File: config.mk
export PLATFORM = asap7
export DESIGN_NAME = rd_pntrs_and_empty
export DESIGN_NICKNAME = d
export VERILOG_FILES = /design/src/rtl/rd_pntrs_and_empty.sv
export SDC_FILE = /design/constraint.sdc
export NUM_CORES = 1
export LEC_CHECK = 0
export ABC_AREA = 0
export BUFFER_PORTS_ARGS = -buffer_cell BUFx2_ASAP7_75t_R
export CORE_UTILIZATION = 24
export CORNER = TC
export CTS_CLUSTER_SIZE = 16
export DETAILED_ROUTE_END_ITERATION = 7
export PLACE_DENSITY = 0.4
export SETUP_SLACK_MARGIN = 40.0
export SYNTH_ARGS = -nofsm -noshare
export SYNTH_HDL_FRONTEND = slang
export SYNTH_SLANG_ARGS = --single-unit
File: constraint.sdc
# times in ps, capacitances in fF
create_clock -name rd_clk_i -period 425 [get_ports rd_clk_i]
set_input_delay 0 -clock rd_clk_i [delete_from_list [all_inputs] [get_ports rd_clk_i]]
set_output_delay 0 -clock rd_clk_i [all_outputs]
set_load 10 [all_outputs]
File: src/rtl/rd_pntrs_and_empty.sv
// Read-side pointer and status block of the dual-clock FIFO.
// Synchronizes the Gray write pointer and owns the read pointer and flags.
module rd_pntrs_and_empty #(
  parameter int AWIDTH      = 4,
  parameter int SYNC_STAGES = 2,
  parameter int AE_LEVEL    = 2
) (
  input  logic              rd_clk_i,
  input  logic              sclr_i,
  input  logic              rd_req_i,
  input  logic [AWIDTH:0]   wr_pntr_gray_i,
  output logic [AWIDTH-1:0] rd_pntr_o,
  output logic              rd_en_o,
  output logic [AWIDTH:0]   rd_pntr_gray_wr_o,
  output logic              rd_empty_o,
  output logic              rd_almost_empty_o,
  output logic [AWIDTH:0]   rd_usedw_o,
  output logic              rd_underflow_o
);

  localparam logic [AWIDTH:0] AE_THR = (AWIDTH+1)'(AE_LEVEL);
  localparam logic [AWIDTH:0] ONE    = (AWIDTH+1)'(1);

  logic [AWIDTH:0] sync_q [SYNC_STAGES];

  logic [AWIDTH:0] rd_pntr_bin_q, rd_pntr_bin_d;
  logic [AWIDTH:0] rd_gray_q, rd_gray_d;
  logic [AWIDTH:0] usedw_q, usedw_d;
  logic            empty_q, empty_d;
  logic            ae_q, ae_d;
  logic            underflow_q, underflow_d;

  logic [AWIDTH:0] wr_gray_sync;
  logic [AWIDTH:0] wr_bin_sync;

  always_comb begin
    wr_gray_sync = sync_q[SYNC_STAGES-1];
    wr_bin_sync  = '0;
    wr_bin_sync[AWIDTH] = wr_gray_sync[AWIDTH];
    for (int i = AWIDTH - 1; i >= 0; i--) begin
      wr_bin_sync[i] = wr_bin_sync[i+1] ^ wr_gray_sync[i];
    end

    rd_en_o       = rd_req_i & ~empty_q;
    rd_pntr_bin_d = rd_en_o ? rd_pntr_bin_q + ONE : rd_pntr_bin_q;
    rd_gray_d     = rd_pntr_bin_d ^ (rd_pntr_bin_d >> 1);

    // Status uses the post-read pointer, so it can only be pessimistic
    empty_d     = (rd_gray_d == wr_gray_sync);
    usedw_d     = wr_bin_sync - rd_pntr_bin_d;
    ae_d        = (usedw_d <= AE_THR);
    underflow_d = underflow_q | (rd_req_i & empty_q);
  end

  always_ff @(posedge rd_clk_i) begin
    if (sclr_i) begin
      for (int i = 0; i < SYNC_STAGES; i++) begin
        sync_q[i] <= '0;
      end
      rd_pntr_bin_q <= '0;
      rd_gray_q     <= '0;
      usedw_q       <= '0;
      empty_q       <= 1'b1;
      ae_q          <= 1'b1;
      underflow_q   <= 1'b0;
    end else begin
      sync_q[0] <= wr_pntr_gray_i;
      for (int i = 1; i < SYNC_STAGES; i++) begin
        sync_q[i] <= sync_q[i-1];
      end
      rd_pntr_bin_q <= rd_pntr_bin_d;
      rd_gray_q     <= rd_gray_d;
      usedw_q       <= usedw_d;
      empty_q       <= empty_d;
      ae_q          <= ae_d;
      underflow_q   <= underflow_d;
    end
  end

  assign rd_pntr_o         = rd_pntr_bin_q[AWIDTH-1:0];
  assign rd_pntr_gray_wr_o = rd_gray_q;
  assign rd_empty_o        = empty_q;
  assign rd_almost_empty_o = ae_q;
  assign rd_usedw_o        = usedw_q;
  assign rd_underflow_o    = underflow_q;

endmodule

# --- Word level (Yosys, flattened, before mapping) ---
# Memory sizes are Yosys's and may differ from the RTL's.
# Index checks and enable logic that the tools add are counted.
word_totals:
  input_bits: 8
  n_memories: 1
  output_inout_bits: 18
  mem_bits_rw: 10
  reg_bits: 18
op_classes:
  n_lt_le_gt_ge: 1
  n_eq_ne: 1
  n_addsub: 2
  n_bitwise: 11
  muxes: 6
memory_table:
  columns: ["name", "words", "word_bits", "read_ports", "rd_clocked_by_memory_dff", "write_ports", "line", "text"]
  rows:
  - ["sync_q", 2, 5, 2, 0, 2, "24", "logic [AWIDTH:0] sync_q [SYNC_STAGES];"]
ops:
  columns: ["cell", "count"]
  rows:
  - ["two-way mux 5 bit", 3]
  - ["adder 5 x 1 -> 5 bit (second input constant)", 1]
  - ["== test 5 bit", 1]
  - ["less-or-equal comparator 5 x 2 -> 1 bit (second input constant)", 1]
  - ["subtractor 5 bit", 1]
  - ["bitwise XOR 5 x 4 -> 5 bit", 1]
  - ["bitwise XOR 1 bit", 4]
  - ["two-way mux 1 bit", 3]
  - ["bitwise OR 1 bit", 3]
  - ["AND 1 bit", 2]
  - ["inverter 1 bit", 1]

# --- Longest topological paths before layout ---
# Gate-level depths: netlist (run 1).
logic_depth:
  word_depth: 6
  ltp_mapped: 10
  ltp_nobuf: 10

# --- Worst setup path after synthesis (run 1) ---
# Ideal clock, no wire load.
synth_timing:
  path_type: "flip-flop to flip-flop"
  start: "mem sync_q[0][9] (netlist name)"
  end: "reg ae_q, in the netlist rd_almost_empty_o"
  setup_slack_ps: 28.5
  t_required_ps: 404.9
  arrival_ps: 376.4
  setup_time_ps: 20.1
  n_path_buf: 0
  stages_incl_launch_ff: 11
  path_cell_list: "DFFHQNx1 > XNOR2x2 > XNOR2x2 > XNOR2x2 > XNOR2x1 > AND2x2 > FAx1 > XNOR2x2 > XNOR2x2 > OA21x2 > AO31x2"
synth_lines:
  columns: ["item", "line", "text"]
  rows:
  - ["start, declared", "24", null]
  - ["end signal, assigned", "64", "ae_q <= 1'b1;"]
  - ["end signal, assigned", "75", "ae_q <= ae_d;"]
  - ["end, declared", "30", "logic ae_q, ae_d;"]

==> impl_metrics.csv, run 1 <==
group,metric,value,unit
yosys,yosys_warnings,1,
final_layout,drive_gt1_frac,0.547,
timing,fin_skew,6.34,ps
timing,grt_setup_unrepaired,"yes",
clock_tree,clk_pin_slew,49,ps
grt,grt_pass1_wl,519,um
yosys,synth_compound_area_frac,0.0790,
clock_tree,cts_root_buf,"BUFx2",
clock_tree,cts_buffers,3,
worst_setup_path,critical_path_class,"reg -> reg",
yosys,netlist_area,19.0,um^2
detailed_routing,avgRoutedWirePerCell,1.20,um
detailed_routing,drt-pass1-iter-count,2,
yosys,ys_ff_latch,27,
detailed_routing,drt_iter0_drc,11,
detailed_routing,vias,1148,
placed_design,place_area,22.2,um^2
clock_tree,htree_levels,1,
floorplan,dieArea,119,um^2
yosys,yosys.area_share.simple,0.211,
grt,grt_usage,0.0335,
worst_setup_path,reg2regPathDepth,10,
placed_design,numPortBuffers,25,
yosys,synth_fp_nets,146,
floorplan,die_h,10.9,um
detailed_routing,ant_nets,0,
timing,post-route-min-period,385,ps
outcome,status,"finished clean",
yosys,synthTopCellsByCount,"27 x DFFHQNx1, 23 x INVx1, 17 x NOR2x1",
floorplan,die_w,10.9,um
worst_setup_path,arrival,430,ps
worst_setup_path,cp-start-kind,"flop",
timing,slew_viol_final,0,
placed_design,dp_hpwl,224,um
yosys,synth.distinct_cells,23,
yosys,synth_comb_area_leader,"simple AND/OR/NAND/NOR gates",
floorplan,core_area,76.5,um^2
final_layout,antenna_cells,0,
worst_setup_path,path_max_fanout,2,
detailed_routing,wl,304,um
detailed_routing,dr_wl_m3,145,um
detailed_routing,avgViaCountPerCell,4.52,
final_layout,fin_nets,200,
final_layout,fillers,365,
floorplan,io_pins,26,
grt,grt_pass1_vias,1223,
yosys,synthAdderAreaFrac,0.0315,
final_layout,finalInstanceArea,24.9,um^2
detailed_routing,m4RoutedLength,18,um
clock_tree,cts.sinks,27,
run,cap_violations,0,
pwr,p_leak,21.9,nW
yosys,synth_xor_area_frac,0.188,
clock_tree,cts_buffer_depth,2,
clock_tree,cts_tree,"built",
timing,finalCritPeriodShare,0.905,
timing,hold_viol,0,
grt,grt_max_degree,18,
timing,setup_violations,0,
hold_path,whs_path_depth,3,
pwr,peakVddDrop,0.00179,V
clock_tree,insertion_delay,53,ps
final_layout,area_delta_synth_final,31.3,%
detailed_routing,drcViolationCount,0,
floorplan,rows,32,
yosys,yosys-top-cells-area,"DFFHQNx1 41%, XNOR2x2 14%, NOR2x1 7.8%",
floorplan,initial_core_util,0.248,
yosys,syn_inst,137,
timing,relSlewSlack,0.700,
yosys,ys.flop_type,"DFFHQNx1",
yosys,synth_most_common_cell,"DFFHQNx1",
worst_setup_path,end_kind,"flop",
timing,timing.fmax,2.60,GHz
yosys,async_flop_share,0,
hold_path,min_path_type,"in -> reg",
timing,tns,0,ps
worst_setup_path,cp.required,470,ps
yosys,synth_area_per_cell,0.139,um^2
grt,grt_overflow_total,0,
yosys,ys_seq_area_frac,0.414,
pwr,power.density,7810,mW/mm^2
clock_tree,cts-resized-gates,0,
final_layout,utilization,0.326,
yosys,synth_top_area_cell,"DFFHQNx1",
placed_design,routabilityCongestion,0.509,
timing,worst_pin_slew,96.0,ps
detailed_routing,drt-m2-wl,131,um
yosys,synth_top_area_share,0.414,
-- layout by cell type (no fill, tap or decap) --
| master | count |
|---|---|
| AND3x1 | 1 |
| XNOR2x2 | 16 |
| OR4x1 | 3 |
| NOR2x1 | 17 |
| OA21x2 | 7 |
| AOI21x1 | 2 |
| MAJx2 | 3 |
| OA211x2 | 2 |
| BUFx10 | 1 |
| NAND2x1 | 3 |
| OR3x1 | 3 |
| BUFx3 | 11 |
| NAND2x2 | 1 |
| XOR2x2 | 3 |
| AO31x2 | 1 |
| NAND3x1 | 2 |
| BUFx2 | 46 |
| INVx1 | 23 |
| OR2x2 | 1 |
| XNOR2x1 | 3 |
| AND2x2 | 12 |
| DFFHQNx1 | 27 |
| AO21x1 | 1 |
| FAx1 | 1 |
-- critical path: stages, from the launching register on --
cell and delay (ps):
DFFHQNx1 67, XNOR2x2 40, XNOR2x2 31, XNOR2x2 39
XNOR2x1 23, AND2x2 27, FAx1 33, XNOR2x2 44
XNOR2x2 30, OA21x2 22, AO31x2 20
-- per-layer routing --
layer  GRT usage  vias up  share of wire
M4        0.0147       12          0.059
M7             0        -              0
M2        0.0686      591           0.43
M3        0.0671       33           0.48
M5        0.0125        0          0.030
M1             -      512              -
M6             0        0              0
-- flip-flops by register name, summed over array words and instances, names as in the netlist --
signal and count:
rd_pntr_bin_q 5, rd_underflow_o 1, rd_almost_empty_o 1, sync_q 10
rd_empty_o 1, rd_usedw_o 5, rd_pntr_gray_wr_o 4
-- area by class of cell --
cell class	instances	area [um^2]	share of cell area
Clock buffer	4	0.423	0.0169
Inverter	23	1.01	0.0403
Multi-Input combinational cell	82	9.68	0.388
Sequential cell	27	7.87	0.316
Tap cell	64	1.87	0.0748
Timing Repair Buffer	54	4.10	0.164
-- power breakdown --
group | switching [mW] | total (mW) | internal (mW)
Combinational | 0.0375 | 0.0686 | 0.0311
Clock | 0.0232 | 0.0404 | 0.0172
Sequential | 0.00316 | 0.0859 | 0.0828
Total | 0.0638 | 0.195 | 0.131
-- stage by stage --
step / hold WS (ps) / setup WS [ps] / power [mW] / std cells
after floorplan: 6.05 / 29.6 / 0.141 / 137
after global placement: 22.7 / 23.3 / 0.150 / 221
after detailed placement: 22.7 / 14.0 / 0.150 / 221
after CTS: 2.02 / 40.7 / 0.194 / 249
after global routing: 0.984 / 30.8 / 0.202 / 254
final: 1.92 / 40.2 / 0.195 / 254
-- cell families after synthesis --
logic type | count (synthesis)
xor+xnor | 22
flops | 27
buf+inv | 28
compound gates | 13
simple gates | 43
fa+ha+maj | 4
-- what timing repair did --
item                                   in CTS  in global routing
pin swaps                                   6                  6
setup endpoints to repair                   2                  2
endpoints found under the hold margin      22                  0
gates cloned                                0                  0
setup buffers                               6                  5
hold buffers                               18                  0
-- path summary, 6_finish.rpt --
path	startpoint	to	slack, ps
worst max-delay path	sync_q[0][9]$_SDFF_PP0_	rd_almost_empty_o$_SDFF_PP1_	40
worst min-delay path	sclr_i	rd_almost_empty_o$_SDFF_PP1_	2
worst max register to register	sync_q[0][9]$_SDFF_PP0_	rd_almost_empty_o$_SDFF_PP1_	40
worst min register to register	sync_q[0][0]$_SDFF_PP0_	sync_q[0][5]$_SDFF_PP0_	48
No activity file was read; power rests on OpenSTA's default activity.
==> run 2: changes to the inputs <==
==> constraint.sdc (replaced) <==
# times in ps, capacitances in fF
create_clock -name rd_clk_i -period 465 [get_ports rd_clk_i]
set_input_delay 0 -clock rd_clk_i [delete_from_list [all_inputs] [get_ports rd_clk_i]]
set_output_delay 0 -clock rd_clk_i [all_outputs]
set_load 10 [all_outputs]
==> run 2 against run 1 <==
Compared with the run above: count of clock-buffer cells in the layout is the same; hold slack barely moved; global-route usage decreased by 0.15 points; utilization decreased by 1.4 points; via count shrank 3.7%; sequential power down 8.5%; total power down 15%; clock power is 27% lower; critical endpoint unchanged; flip-flop and latch count unchanged; highest routed layer unchanged; critical path type unchanged; combinational power shrank 16%; setup slack improved by 19 ps; critical path depth unchanged.
==> impl_metrics.csv, run 2 (same netlist as run 1, synthesis figures left out) <==
group,metric,value,unit
clock_tree,cts.sinks,27,
timing,post-route-min-period,406,ps
worst_setup_path,cp-startpoint,"sync_q[0][9]$_SDFF_PP0_",
clock_tree,cts_buffers,3,
pwr,p_leak,20.1,nW
floorplan,io_pins,26,
final_layout,regMostFlops,"sync_q",
pwr,power,0.166,mW
worst_setup_path,r2r_setup_slack,59,ps
detailed_routing,avgViaCountPerCell,4.55,
final_layout,largest_reg_flops,10,
detailed_routing,vias,1105,
timing,finalCritPeriodShare,0.873,
timing,grt_setup_unrepaired,"no",
worst_setup_path,r2r-start,"sync_q[0][9]$_SDFF_PP0_",
detailed_routing,m4RoutedLength,19,um
placed_design,routabilityCongestion,0.511,
final_layout,finalInstanceArea,23.9,um^2
final_layout,utilization,0.312,
final_layout,instances_no_fill,243,
worst_setup_path,r2r-end,"rd_almost_empty_o$_SDFF_PP1_",
clock_tree,cts_root_buf,"BUFx2",
placed_design,place_area,22.2,um^2
clock_tree,clk_pin_slew,46,ps
placed_design,dp_hpwl,227,um
final_layout,drive_gt1_frac,0.520,
placed_design,place_ws,58.6,ps
detailed_routing,avgRoutedWirePerCell,1.19,um
worst_setup_path,end_kind,"flop",
hold_path,min_path_type,"in -> reg",
timing,worst_pin_slew,92.2,ps
floorplan,dieArea,119,um^2
detailed_routing,dr_wl_m3,138,um
worst_setup_path,arrival,450,ps
detailed_routing,drt-pass1-iter-count,2,
grt,grt_overflow_total,0,
run,cap_violations,0,
grt,grt_pass1_vias,1108,
clock_tree,cts_tree,"built",
timing,relSlewSlack,0.712,
timing,slew_viol_final,0,
floorplan,rows,32,
worst_setup_path,critical_path_class,"reg -> reg",
detailed_routing,drt-m2-wl,123,um
worst_setup_path,cp.required,509,ps
floorplan,die_h,10.9,um
timing,hold_slack,1.95,ps
detailed_routing,drt_iter0_drc,15,
outcome,status,"finished clean",
detailed_routing,drcViolationCount,0,
worst_setup_path,cp-start-kind,"flop",
pwr,power.density,6940,mW/mm^2
pwr,peakVddDrop,0.00139,V
worst_setup_path,path_max_fanout,4,
placed_design,numPortBuffers,25,
timing,hold_viol,0,
grt,grt_pass1_wl,489,um
clock_tree,insertion_delay,52,ps
final_layout,final_cell_mix,"47 x BUFx2, 27 x DFFHQNx1, 23 x INVx1",
final_layout,fin_nets,189,
timing,tns,0,ps
final_layout,area_delta_synth_final,25.6,%
final_layout,layout_commonest_cell,"BUFx2",
floorplan,die_w,10.9,um
clock_tree,cts-resized-gates,0,
final_layout,antenna_cells,0,
detailed_routing,wl,289,um
grt,grt_max_degree,18,
clock_tree,cts_buffer_depth,2,
clock_tree,cts_setup_buffers,0,
floorplan,initial_core_util,0.248,
timing,timing.fmax,2.46,GHz
worst_setup_path,reg2regPathDepth,10,
grt,grt_usage,0.0320,
worst_setup_path,crit_end,"rd_almost_empty_o$_SDFF_PP1_",
detailed_routing,ant_nets,0,
placed_design,place_inst,221,
timing,worst_slack,59.0,ps
timing,setup_violations,0,
clock_tree,htree_levels,1,
timing,fin_skew,4.44,ps
floorplan,core_area,76.5,um^2
run 2: changes by cell type in the layout (fill, tap and decap cells not counted):
cell / change
BUFx3: -11
BUFx10: -1
BUFx2: +1
run 2: timing repair:
| action | 4_1_cts | 5_1_grt |
|---|---|---|
| endpoints found under the hold margin | 22 | 0 |
| endpoints found under the setup margin | 0 | 0 |
| hold buffers | 18 | 0 |
run 2: per-layer routing:
layer / up-vias / share of wire / global-route usage
M7: - / 0 / 0
M6: 0 / 0 / 0
M5: 0 / 0.028 / 0.0118
M4: 12 / 0.066 / 0.0150
M3: 31 / 0.48 / 0.0630
M2: 572 / 0.43 / 0.0663
M1: 490 / - / -
run 2: worst min-delay path by stage:
stage | end | cells past startpoint | slack (ps) | startpoint
after floorplan | sync_q[0][0]$_SDFF_PP0_ | 1 | 6 | wr_pntr_gray_i[0]
after global placement | sync_q[0][4]$_SDFF_PP0_ | 2 | 23 | wr_pntr_gray_i[4]
after detailed placement | sync_q[0][4]$_SDFF_PP0_ | 2 | 23 | wr_pntr_gray_i[4]
after CTS | sync_q[0][7]$_SDFF_PP0_ | 3 | 2 | sclr_i
after global routing | rd_almost_empty_o$_SDFF_PP1_ | 3 | 1 | sclr_i
final | sync_q[0][6]$_SDFF_PP0_ | 3 | 2 | sclr_i
run 2: worst max-delay path, stage by stage, from the launching register on:
cell	delay, ps
DFFHQNx1	73
XNOR2x2	48
XNOR2x2	36
XNOR2x2	43
XNOR2x1	26
AND2x2	25
FAx1	28
XNOR2x2	43
XNOR2x2	30
OA21x2	23
AO31x2	20
run 2: layout make-up:
type,instances,area (um^2)
fillers,367,52.7
multi-input cells,82,9.68
clock buffers,4,0.292
flip-flops and latches,27,7.87
inverters,23,1.01
repair buffers,43,3.13
well taps,64,1.87
run 2: power by group:
part / total (mW) / switching, mW / internal [mW]
Combinational: 0.0575 / 0.0331 / 0.0244
Sequential: 0.0786 / 0.00298 / 0.0757
Clock: 0.0294 / 0.0206 / 0.00883
